`src/rtl/vram_pkg.sv`:
```
// vram_pkg: shared constants, CPU FSM states and request/tag types for the VRAM arbiter
package vram_pkg;
  localparam int ADDR_W = 13;
  localparam int DATA_W = 8;
  localparam int DEPTH = 7168;
  localparam int MAX_WAIT = 64;
  localparam int WAIT_W = 7;
  typedef enum logic [1:0] {IDLE, S1, S2, ACK} cpu_state_t;
  typedef struct packed {
    logic [ADDR_W-1:0] addr;
    logic we;
    logic [DATA_W-1:0] wdata;
  } mem_req_t;
  // zero: CPU ack must return 0 data (write or out-of-range access)
  typedef struct packed {
    logic vid;
    logic cpu;
    logic zero;
    logic err;
  } tag_t;
  function automatic logic addr_ok(input logic [ADDR_W-1:0] addr);
    return addr < ADDR_W'(DEPTH);
  endfunction
endpackage

```
`src/rtl/vram_pipe.sv`:
```
// vram_pipe: two-stage tag delay line aligning issue tags with RAM read data
module vram_pipe
  import vram_pkg::*;
(
  input  logic clk,
  input  logic rst,
  input  tag_t tag_in,
  output tag_t tag_out
);
  tag_t stage;
  always_ff @(posedge clk or posedge rst)
    if (rst) begin
      stage <= '0;
      tag_out <= '0;
    end else begin
      stage <= tag_in;
      tag_out <= stage;
    end
endmodule

```
`src/rtl/vram_arbiter.sv`:
```
// vram_arbiter: single-port VRAM sharing, scanout has absolute priority, CPU served in idle slots
module vram_arbiter
  import vram_pkg::*;
(
  input  logic              CLK_25MHZ,
  input  logic              RESET,
  input  logic              VID_REQ,
  input  logic [ADDR_W-1:0] VID_ADDR,
  output logic              VID_VALID,
  output logic [DATA_W-1:0] VID_DATA,
  input  logic              CPU_REQ,
  input  logic              CPU_WE,
  input  logic [ADDR_W-1:0] CPU_ADDR,
  input  logic [DATA_W-1:0] CPU_WDATA,
  output logic              CPU_ACK,
  output logic [DATA_W-1:0] CPU_RDATA,
  output logic              CPU_ERR,
  output logic              CPU_STARVED,
  output logic [ADDR_W-1:0] MEM_ADDR,
  output logic              MEM_WE,
  output logic [DATA_W-1:0] MEM_WDATA,
  input  logic [DATA_W-1:0] MEM_RDATA
);
  cpu_state_t state, state_nxt;
  mem_req_t mem_q, mem_d;
  tag_t issue_tag, ret_tag;
  logic [WAIT_W-1:0] wait_cnt, wait_nxt;
  logic cpu_issue, blocked, in_range;
  always_comb begin
    in_range = addr_ok(CPU_ADDR);
    cpu_issue = state == IDLE && CPU_REQ && !VID_REQ;
    blocked = state == IDLE && CPU_REQ && VID_REQ;
    state_nxt = state == IDLE ? (cpu_issue ? S1 : IDLE) :
                state == S1 ? S2 :
                state == S2 ? ACK : IDLE;
    mem_d = VID_REQ ? mem_req_t'{addr: VID_ADDR, we: 1'b0, wdata: mem_q.wdata} :
            cpu_issue ? mem_req_t'{addr: CPU_ADDR, we: CPU_WE && in_range, wdata: CPU_WDATA} :
            mem_req_t'{addr: mem_q.addr, we: 1'b0, wdata: mem_q.wdata};
    issue_tag = tag_t'{vid: VID_REQ, cpu: cpu_issue,
                       zero: cpu_issue && (CPU_WE || !in_range), err: cpu_issue && !in_range};
    wait_nxt = cpu_issue ? '0 :
               (blocked && wait_cnt != WAIT_W'(MAX_WAIT)) ? wait_cnt + 1'b1 : wait_cnt;
  end
  always_ff @(posedge CLK_25MHZ or posedge RESET)
    if (RESET) begin
      state <= IDLE;
      mem_q <= '0;
      wait_cnt <= '0;
      CPU_STARVED <= 1'b0;
    end else begin
      state <= state_nxt;
      mem_q <= mem_d;
      wait_cnt <= wait_nxt;
      CPU_STARVED <= CPU_STARVED || wait_nxt == WAIT_W'(MAX_WAIT);
    end
  vram_pipe u_pipe (
    .clk(CLK_25MHZ),
    .rst(RESET),
    .tag_in(issue_tag),
    .tag_out(ret_tag)
  );
  // RAM data arrives together with ret_tag; steer it by tag
  always_ff @(posedge CLK_25MHZ or posedge RESET)
    if (RESET) begin
      VID_VALID <= 1'b0;
      VID_DATA <= '0;
      CPU_ACK <= 1'b0;
      CPU_RDATA <= '0;
      CPU_ERR <= 1'b0;
    end else begin
      VID_VALID <= ret_tag.vid;
      VID_DATA <= ret_tag.vid ? MEM_RDATA : '0;
      CPU_ACK <= ret_tag.cpu;
      CPU_RDATA <= (ret_tag.cpu && !ret_tag.zero) ? MEM_RDATA : '0;
      CPU_ERR <= ret_tag.err;
    end
  assign MEM_ADDR = mem_q.addr;
  assign MEM_WE = mem_q.we;
  assign MEM_WDATA = mem_q.wdata;
endmodule
```
`config.mk`:
```
export PLATFORM = ihp-sg13g2
export DESIGN_NAME = vram_arbiter
export DESIGN_NICKNAME = d
export VERILOG_FILES = /design/src/rtl/vram_pkg.sv /design/src/rtl/vram_pipe.sv /design/src/rtl/vram_arbiter.sv
export SDC_FILE = /design/constraint.sdc
export NUM_CORES = 1
export LEC_CHECK = 0
export CORE_MARGIN = 25
export CORE_UTILIZATION = 60
export CTS_CLUSTER_DIAMETER = 120
export DETAILED_ROUTE_END_ITERATION = 8
export DONT_BUFFER_PORTS = 1
export GPL_TIMING_DRIVEN = 0
export PLACE_DENSITY = 0.84
export SYNTH_ARGS = -nofsm -noshare
export SYNTH_HDL_FRONTEND = slang
export SYNTH_SLANG_ARGS = --single-unit
```
`constraint.sdc`:
```
create_clock -name CLK_25MHZ -period 1.7 [get_ports CLK_25MHZ]
set_input_delay 0.255 -clock CLK_25MHZ [delete_from_list [all_inputs] [get_ports CLK_25MHZ]]
set_output_delay 0.255 -clock CLK_25MHZ [all_outputs]
set_load 0.03 [all_outputs]
```
==> results.toml, run 1 <==
[setup_path]
arrival_ns = 1.68
cp.required_ns = 1.91
crit_type = "flip-flop to flip-flop"
slowest_stage = "dfrbpq_1"
r2r_setup_slack_ns = 0.23
cp_max_fo = 8
cp_cell_sequence = "nand2b_2 > nand2b_2 > buf_8 > buf_1 > buf_8 > buf_1 > mux2_1 > mux2_1"
critical_path.max_stage_delay_ns = 0.21
cp-end-kind = "flip-flop"
critPathLaunchType = "flip-flop"

[sta]
whs_ns = 0.0360
slew_violations = 0
relSlewSlack_pct = 89.2
worst_pin_slew_ns = 0.271
tns_ns = 0
setup_violations = 0
fin_crit_sh_pct = 86.7
drv_fanout = 1
min_period_ns = 1.47
rsz0062_at_grt = "no"
fin_worst_skew_ns = 0.00289
hold_violations = 0
timing.fmax_ghz = 0.678

[finish]
antennaDiodeCount = 0
layout-drive-gt1-share_pct = 13.7
layout_common_cells = "dfrbpq_1 (59), mux2_1 (31), buf_1 (21)"
syn_to_final_growth_pct = 16.9
mostFrequentLayoutCell = "dfrbpq_1"
nets = 285
instances_no_fill = 241

[cts]
cts_tree = "done"
htreeDepth = 4
clkTransAtPathRegs_ns = 0.03
cts_buffers = 17
clock_latency_ns = 0.32
clk_path_buf_depth = 2
clock_sink_count = 59
clock-root-buffer = "buf_4"

[pwr]
p_per_area_mw_per_mm2 = 830
leakage_nw = 165
ir_worst_vdd_v = 0.00313

[synth]
yosys-mux-area-fraction_pct = 14.3
seq_area_frac_synth_pct = 64.4
yosys.area.top_type = "dfrbpq_1"
synth_comb_area_leader = "multiplexers"
synth_warnings = 1
syn_inst = 187
ys.flop_type = "dfrbpq_1"
synth-compound-area-share_pct = 4.33
avgSynthCellArea_um2 = 24.0
synth_xor_area_share_pct = 0.324
yosys-top-cells-area = "dfrbpq_1 (64%), mux2_1 (13%), and2_1 (4.0%)"
synth_area_mm2 = 0.00449
synth-seq-cells = 59
yosys.area.top_type_share_pct = 64.4
yosys.area_share.simple_pct = 12.3
synth_fp_nets = 234
ys_types = 29

[placement]
portBuffers = 0
gp_congestion = 0.594
dp_hpwl_um = 6970
placed_cells = 207

[floorplanning]
die_x_um = 136
tap_cells = 0
die-area_mm2 = 0.0186
rows = 22
ios = 89
start_util_pct = 62.8
die_h_um = 136
coreArea_mm2 = 0.00715

[routing]
dr_total_vias = 1634
postRouteAntennaNets = 0
drc = 0
wire_per_inst_um = 38.0
wirelength_um = 9170
routed_via_density = 6.78
drtPass1Iterations = 4
drtIter0Drc = 105

[job]
maxCapViolCount = 0

[global_routing]
gr-total-overflow = 0
grt_pass1_wl_um = 12400
antenna_found_initial = 0
grt_pass1_vias = 1557
grt_max_degree = 17
grtUsageTotal_pct = 6.54

[run_status]
violations = "fanout limit"
run_status = "finished with violations"

[hold_path]
hold_path_class = "input port to flip-flop"
synth_stat cells, drive strengths merged, types with 2 or more instances:
master,n
a221oi,3
and3,2
mux2,35
buf,7
dfrbpq,59
nand3,7
nor3,3
a21oi,5
and2,20
nand3b,3
nor2b,3
inv,7
nand4,3
nor2,6
nand2,8
nand2b,2
o21ai,9
final cells by class:
type | instances | area [µm²]
clock buffers | 17 | 392
repair buffers | 32 | 341
inverters | 7 | 49.0
clock inverters | 5 | 27.2
flip-flops and latches | 59 | 2890
fillers | 271 | 1900
plain buffers | 7 | 142
multi-input cells | 114 | 1400
through the flow:
step | total power (W) | setup slack (ns) | instance area (µm²) | utilization [%]
after global routing | 0.00452 | 0.0992 | 5250 | 73.4
after global placement | 0.00317 | -0.0294 | 4490 | 62.8
final | 0.00435 | 0.226 | 5250 | 73.4
after floorplan | 0.00306 | 0.202 | 4490 | -
after detailed placement | 0.00324 | 0.198 | 4630 | 64.8
after CTS | 0.00435 | 0.226 | 5100 | 71.4
critical path: cells and delay by family (launching register included):
kind / cells / cell delay, ns
simple gates: 2 / 0.25
buf+inv: 4 / 0.60
mux: 2 / 0.31
flops: 1 / 0.21
final timing paths:
path / startpoint / to / cells past startpoint
min reg2reg: u_pipe.stage[3] / u_pipe.tag_out[3] / 0
max reg2reg: state[1] / MEM_ADDR[0] / 8
max in group asynchronous: RESET / wait_cnt[1] / 4
max: state[1] / MEM_ADDR[0] / 8
min: CPU_WE / u_pipe.stage[1] / 2
min in group asynchronous: RESET / u_pipe.tag_out[2] / 2
repair_timing:
| item | 4_1_cts | 5_1_grt |
|---|---|---|
| hold buffers | 3 | 9 |
| resized for setup | 0 | 0 |
| setup endpoints to repair | 0 | 0 |
| hold endpoints to repair | 3 | 15 |
| setup buffers | 0 | 0 |
per-layer routing:
metal	track usage (%)	wire length (µm)
Metal5	0	0
Metal4	0	184
Metal3	8.74	3640
Metal2	18.6	5340
cells by family (layout without fill, tap and decap cells):
kind of cell / count (synthesis) / count (layout)
AO/OA/AOI/OAI: 19 / 19
buffers and inverters: 14 / 68
multiplexers: 35 / 35
AND/OR/NAND/NOR: 59 / 59
flip-flops: 59 / 59
XOR/XNOR: 1 / 1
state kept, by name (all words and copies together), names as in the netlist, 2 cells and up:
| signal | count |
|---|---|
| state | 2 |
| MEM_WDATA | 8 |
| CPU_RDATA | 8 |
| u_pipe.tag_out | 4 |
| wait_cnt | 7 |
| VID_DATA | 8 |
| MEM_ADDR | 13 |
| u_pipe.stage | 4 |
power by group:
part	switching (W)	internal [W]
registers	0.000338	0.00227
clock network	0.000392	0.000715
logic	0.000275	0.000367
Note: power is estimated with default switching activity, not from simulation.
==> run 2: changes to the inputs <==
--- a/config.mk
+++ b/config.mk
@@ -6,12 +6,12 @@
 export NUM_CORES = 1
 export LEC_CHECK = 0
 export CORE_MARGIN = 25
-export CORE_UTILIZATION = 60
+export CORE_UTILIZATION = 55
 export CTS_CLUSTER_DIAMETER = 120
 export DETAILED_ROUTE_END_ITERATION = 8
 export DONT_BUFFER_PORTS = 1
 export GPL_TIMING_DRIVEN = 0
-export PLACE_DENSITY = 0.84
+export PLACE_DENSITY = 0.79
 export SYNTH_ARGS = -nofsm -noshare
 export SYNTH_HDL_FRONTEND = slang
 export SYNTH_SLANG_ARGS = --single-unit
==> run 2 against run 1 <==
Net effect: the flow still finishes with violations (fanout limit); die area rose by 5.7%; largest power group unchanged; first-iteration DRC count is 46% higher; largest cell class unchanged; non-clock buffer count shrank 5.
==> results.toml, run 2 (synthesized netlist as in run 1, its figures left out) <==
[finish]
instances_no_fill = 236
final_cell_area_mm2 = 0.00517
multi_input_area_mm2 = 0.00140
layout.area.seq_mm2 = 0.00289
nets = 280
layout_common_cells = "dfrbpq_1 (59), mux2_1 (31), buf_1 (20), and2_1 (20), buf_8 (19)"
largest_reg_flops = 13
nFillCells = 341
antennaDiodeCount = 0
layout-drive-gt1-share_pct = 14.0
syn_to_final_growth_pct = 15.3
mostFrequentLayoutCell = "dfrbpq_1"

[cts]
cts_tree = "done"
htreeDepth = 4
clock_latency_ns = 0.32
clkTransAtPathRegs_ns = 0.03
clock_sink_count = 59
holdBufCountCts = 1
cts_setup_buffers = 0
clock-root-buffer = "buf_4"
cts_buffers = 17
clk_path_buf_depth = 2
cts_resized = 0

[routing]
postRouteAntennaNets = 0
drtPass1Iterations = 5
drtIter0Drc = 153
wire_per_inst_um = 39.2
wirelength_um = 9250
routed_via_density = 6.87
dr_total_vias = 1622
drc = 0

[sta]
timing.fmax_ghz = 0.678
setup_violations = 0
hold_violations = 0
fin_crit_sh_pct = 86.8
fin_worst_skew_ns = 0.00304
slew_violations = 0
relSlewSlack_pct = 89.2
tns_ns = 0
min_period_ns = 1.48
worst_pin_slew_ns = 0.270
drv_fanout = 1
rsz0062_at_grt = "no"

[pwr]
pwr-share-seq_pct = 59.9
clkPwrFrac_pct = 25.3
p_sw_w = 0.00100
p_per_area_mw_per_mm2 = 840
total_power_w = 0.00434
p_comb_share_pct = 14.8
ir_worst_vdd_v = 0.00312
leakage_nw = 206
p_int_w = 0.00334
swShare_pct = 23.0

[setup_path]
reg2reg_to = "CPU_STARVED"
critPathLaunchType = "flip-flop"
arrival_ns = 1.65
r2r_setup_slack_ns = 0.22
r2r_cells = 8
cp.required_ns = 1.88
r2r-start = "state[1]"
cp_max_fo = 8
cp-end-kind = "flip-flop"
crit_type = "flip-flop to flip-flop"
cp-startpoint = "state[1]"

[job]
maxCapViolCount = 0

[floorplanning]
ios = 89
coreArea_mm2 = 0.00780
tap_cells = 0
rows = 23
start_util_pct = 57.5
die_x_um = 140
die-area_mm2 = 0.0197
die_h_um = 140

[hold_path]
hold_path_class = "input port to flip-flop"
worstHoldStart = "MEM_RDATA[7]"
hold_end = "VID_DATA[7]"
holdPathStages = 1

[placement]
placed_cells = 206
portBuffers = 0
gp_congestion = 0.613
dp_hpwl_um = 7290
placed_area_mm2 = 0.00462

[global_routing]
gr-total-overflow = 0
antenna_found_initial = 0
grtUsageTotal_pct = 6.48
grt_pass1_vias = 1616
grt_max_degree = 17
grt_pass1_wl_um = 13300

[run_status]
violations = "fanout limit"
run_status = "finished with violations"
[run 2: cell types whose count changed in the layout (fill, tap and decap cells not counted), sizes merged]
cell	before	now
dlygate4sd3	12	8
buf	44	43
[run 2: final cells by class]
type / count / share of cell area (%)
flip-flops and latches: 59 / 55.9
multi-input cells: 114 / 27.1
clock buffers: 17 / 7.58
repair buffers: 27 / 5.19
plain buffers: 7 / 2.74
inverters: 7 / 0.947
clock inverters: 5 / 0.526
[run 2: power groups by stage]
stage          combinational (W)  clock (W)  sequential, W
2_1_floorplan           0.000507          0        0.00255
3_3_place_gp            0.000558          0        0.00262
3_5_place_dp            0.000624          0        0.00263
4_1_cts                 0.000627    0.00111        0.00261
5_1_grt                 0.000696    0.00118        0.00264
6_report                0.000642    0.00110        0.00260
[run 2: worst max-delay path by stage]
stage,endpoint,slack (ns),cells past startpoint
after floorplan,CPU_ACK,0.20,1
after global placement,MEM_ADDR[6],-0.04,1
after detailed placement,MEM_WDATA[1],0.18,9
after CTS,CPU_STARVED,0.22,8
after global routing,CPU_STARVED,0.11,8
final,CPU_STARVED,0.22,8
[run 2: metrics by stage]
step,utilization (%),hold WS (ns),worst slack [ns]
after floorplan,-,0.184,0.202
after global placement,57.5,0.185,-0.0427
after detailed placement,59.2,0.184,0.183
after CTS,64.8,0.00170,0.220
after global routing,66.3,0.000729,0.114
final,66.3,0.0231,0.225
[run 2: routing by layer]
metal   vias up  global-route usage [%]  wire, µm
Metal4        0                   0.165       219
Metal2      787                    16.7      5230
Metal5        -                       0         0
Metal1      793                       -         -
Metal3       42                    9.87      3800
[run 2: worst max-delay path: stages (launching register included)]
cell	delay, ns
dfrbpq_1	0.21
nand2b_2	0.14
nand2b_2	0.11
buf_8	0.07
buf_1	0.22
buf_8	0.14
buf_1	0.17
a22oi_1	0.12
a221oi_1	0.15
==> run 3: changes to the inputs <==
--- a/config.mk
+++ b/config.mk
@@ -5,6 +5,7 @@
 export SDC_FILE = /design/constraint.sdc
 export NUM_CORES = 1
 export LEC_CHECK = 0
+export ABC_AREA = 1
 export CORE_MARGIN = 25
 export CORE_UTILIZATION = 55
 export CTS_CLUSTER_DIAMETER = 120
==> run 3 against run 2 <==
Net effect: the flow still finishes with violations (fanout limit); total power fell by 7.3%; global-route usage down 0.47 points; utilization up 0.095 points; wire length shrank 6.6%; critical path depth decreased by 2; via count down 2.5%; final area fell by 2.0%; register-to-register slack gained 0.19 ns; clock skew grew 0.0019 ns; clock-buffer cell count is the same; critical path type unchanged; largest power group unchanged.
==> results.toml, run 3 <==
[run_status]
run_status = "finished with violations"
violations = "fanout limit"

[setup_path]
critPathLaunchType = "flip-flop"
reg2reg_to = "MEM_WDATA[3]"
cp_cell_sequence = "nor2_2 > nand2_2 > nor2_2 > buf_1 > buf_1 > mux2_1"
slowest_stage = "mux2_1"
cp_max_fo = 8
cp.required_ns = 1.90
arrival_ns = 1.49
critical_path.max_stage_delay_ns = 0.23
r2r_cells = 6
crit_type = "flip-flop to flip-flop"
r2r_setup_slack_ns = 0.41
cp-end-kind = "flip-flop"
r2r-start = "state[0]"

[floorplanning]
die_h_um = 138
die-area_mm2 = 0.0192
coreArea_mm2 = 0.00764
die_x_um = 138
tap_cells = 0
rows = 23
ios = 89
start_util_pct = 56.4

[sta]
relSlewSlack_pct = 90.7
hold_violations = 0
drv_fanout = 1
worst_pin_slew_ns = 0.233
fin_crit_sh_pct = 75.7
rsz0062_at_grt = "no"
setup_violations = 0
whs_ns = 0.0176
timing.fmax_ghz = 0.778
slew_violations = 0
fin_worst_skew_ns = 0.00498
min_period_ns = 1.29

[pwr]
pwr-share-seq_pct = 62.8
p_per_area_mw_per_mm2 = 794
clkPwrFrac_pct = 27.7
p_int_w = 0.00313
p_sw_w = 0.000900
leakage_nw = 198
ir_worst_vdd_v = 0.00666
p_comb_share_pct = 9.5
swShare_pct = 22.3

[global_routing]
grt_max_degree = 17
grtUsageTotal_pct = 6.02
antenna_found_initial = 0
grt_pass1_wl_um = 12100
gr-total-overflow = 0
grt_pass1_vias = 1540

[synth]
ys_types = 23
synth_top_cells_by_count = "nand2_1 (63), dfrbpq_1 (59), inv_1 (18), nand3_1 (18), nor2_1 (11)"
ys.flop_type = "dfrbpq_1"
synth_area_mm2 = 0.00430
avgSynthCellArea_um2 = 19.5
synthMostInstantiatedCell = "nand2_1"
yosys.area.top_type_share_pct = 67.2
yosys-top-cells-area = "dfrbpq_1 (67%), nand2_1 (11%), nand3_1 (3.8%)"
syn_inst = 221
yosys.area.top_type = "dfrbpq_1"
synth-seq-cells = 59
synth_fp_nets = 268
synth_warnings = 1
seq_area_frac_synth_pct = 67.2

[cts]
clkTransAtPathRegs_ns = 0.03
clock_latency_ns = 0.33
htreeDepth = 4
clock_sink_count = 59
cts_buffers = 17
clock-root-buffer = "buf_4"
cts_setup_buffers = 0
clk_path_buf_depth = 2
cts_resized = 0
cts_tree = "done"

[finish]
nFillCells = 349
layout-drive-gt1-share_pct = 13.2
nets = 316
layout_common_cells = "nand2_1 (63), dfrbpq_1 (59), inv_1 (23)"
largest_reg_flops = 13
antennaDiodeCount = 0
mostFrequentLayoutCell = "nand2_1"
syn_to_final_growth_pct = 17.8
final_cell_area_mm2 = 0.00507

[placement]
dp_hpwl_um = 6330
portBuffers = 0
gp_congestion = 0.566
placed_area_mm2 = 0.00441

[routing]
wl_metal3_um = 3630
drtPass1Iterations = 4
wire_per_inst_um = 31.8
routed_via_density = 5.81
route.metal4.wl_um = 50
drc = 0
wl_metal2_um = 4960
postRouteAntennaNets = 0
wirelength_um = 8640
dr_total_vias = 1581
drtIter0Drc = 65

[hold_path]
hold_end = "MEM_WE"
worstHoldStart = "CPU_WE"
hold_path_class = "input port to flip-flop"
holdPathStages = 2

[job]
maxCapViolCount = 0
==> run 3: changes by cell type after synthesis, moves of 7 or more <==
cell | before | now
and2_1 | 20 | 0
inv_1 | 5 | 18
mux2_1 | 31 | 8
nand2_1 | 7 | 63
nand3_1 | 7 | 18
nor2_2 | 1 | 9
nor2b_1 | 3 | 10
o21ai_1 | 9 | 1
==> run 3: logic make-up (layout without fill, tap and decap cells) <==
family	after synthesis	count (layout)	synth area share (%)
and+or+nand+nor	125	125	24.3
DFF	59	59	67.2
buffers and inverters	24	75	3.75
muxes	8	8	3.37
AOI/OAI and AO/OA	3	3	0.717
xor gates and xnor gates	2	2	0.675
==> run 3: what timing repair did <==
action | in CTS | in global routing
endpoints found under the hold margin | 7 | 10
hold buffers | 7 | 8
setup endpoints to repair | 0 | 0
==> run 3: routing by layer <==
metal / vias to the layer above / global-route usage [%] / part of all wire [%]
Metal1: 843 / - / -
Metal2: 722 / 15.1 / 57
Metal3: 16 / 9.56 / 42
Metal4: 0 / 0 / 0.58
Metal5: - / 0 / 0
==> run 3: worst max-delay path, delay by kind of cell, from the launching register on <==
family	cells	cell delay, ns
muxes	1	0.23
and+or+nand+nor	3	0.35
buffers and inverters	2	0.38
DFF	1	0.20
==> run 3: area by class of cell <==
| type | count | area [µm²] | share of cell area [%] |
|---|---|---|---|
| sequential | 59 | 2890 | 57.0 |
| multi-input combinational | 138 | 1250 | 24.7 |
| clock buffer | 17 | 392 | 7.73 |
| timing repair buffer | 29 | 347 | 6.84 |
| inverter | 19 | 109 | 2.15 |
| buffer | 5 | 52.6 | 1.04 |
| clock inverter | 5 | 27.2 | 0.537 |
==> run 3: metrics by stage <==
stage | std cells | TNS, ns | power [W] | setup slack, ns | utilization (%)
floorplan | 221 | 0 | 0.00279 | 0.202 | -
detailed placement | 235 | 0 | 0.00291 | 0.401 | 57.7
global route | 272 | 0 | 0.00418 | 0.300 | 66.4
CTS | 264 | 0 | 0.00403 | 0.388 | 64.7
finish | 272 | 0 | 0.00403 | 0.414 | 66.4
global placement | 221 | -5.28 | 0.00289 | -0.0964 | 56.4
==> run 3: how the worst max path moves through the flow <==
stage,from,end,slack [ns],depth (start not counted)
2_1_floorplan,RESET,CPU_ACK,0.20,1
3_3_place_gp,RESET,MEM_ADDR[12],-0.1,1
3_5_place_dp,state[0],MEM_WDATA[3],0.40,6
4_1_cts,state[0],MEM_WDATA[3],0.39,6
5_1_grt,state[0],MEM_WDATA[3],0.30,6
6_report,state[0],MEM_WDATA[3],0.41,6
==> run 3: power groups by stage <==
stage | registers [W] | logic [W] | clock network (W)
after global routing | 0.00256 | 0.000434 | 0.00119
after global placement | 0.00255 | 0.000333 | 0
final | 0.00253 | 0.000383 | 0.00111
after CTS | 0.00254 | 0.000374 | 0.00112
after detailed placement | 0.00255 | 0.000363 | 0
after floorplan | 0.00250 | 0.000290 | 0
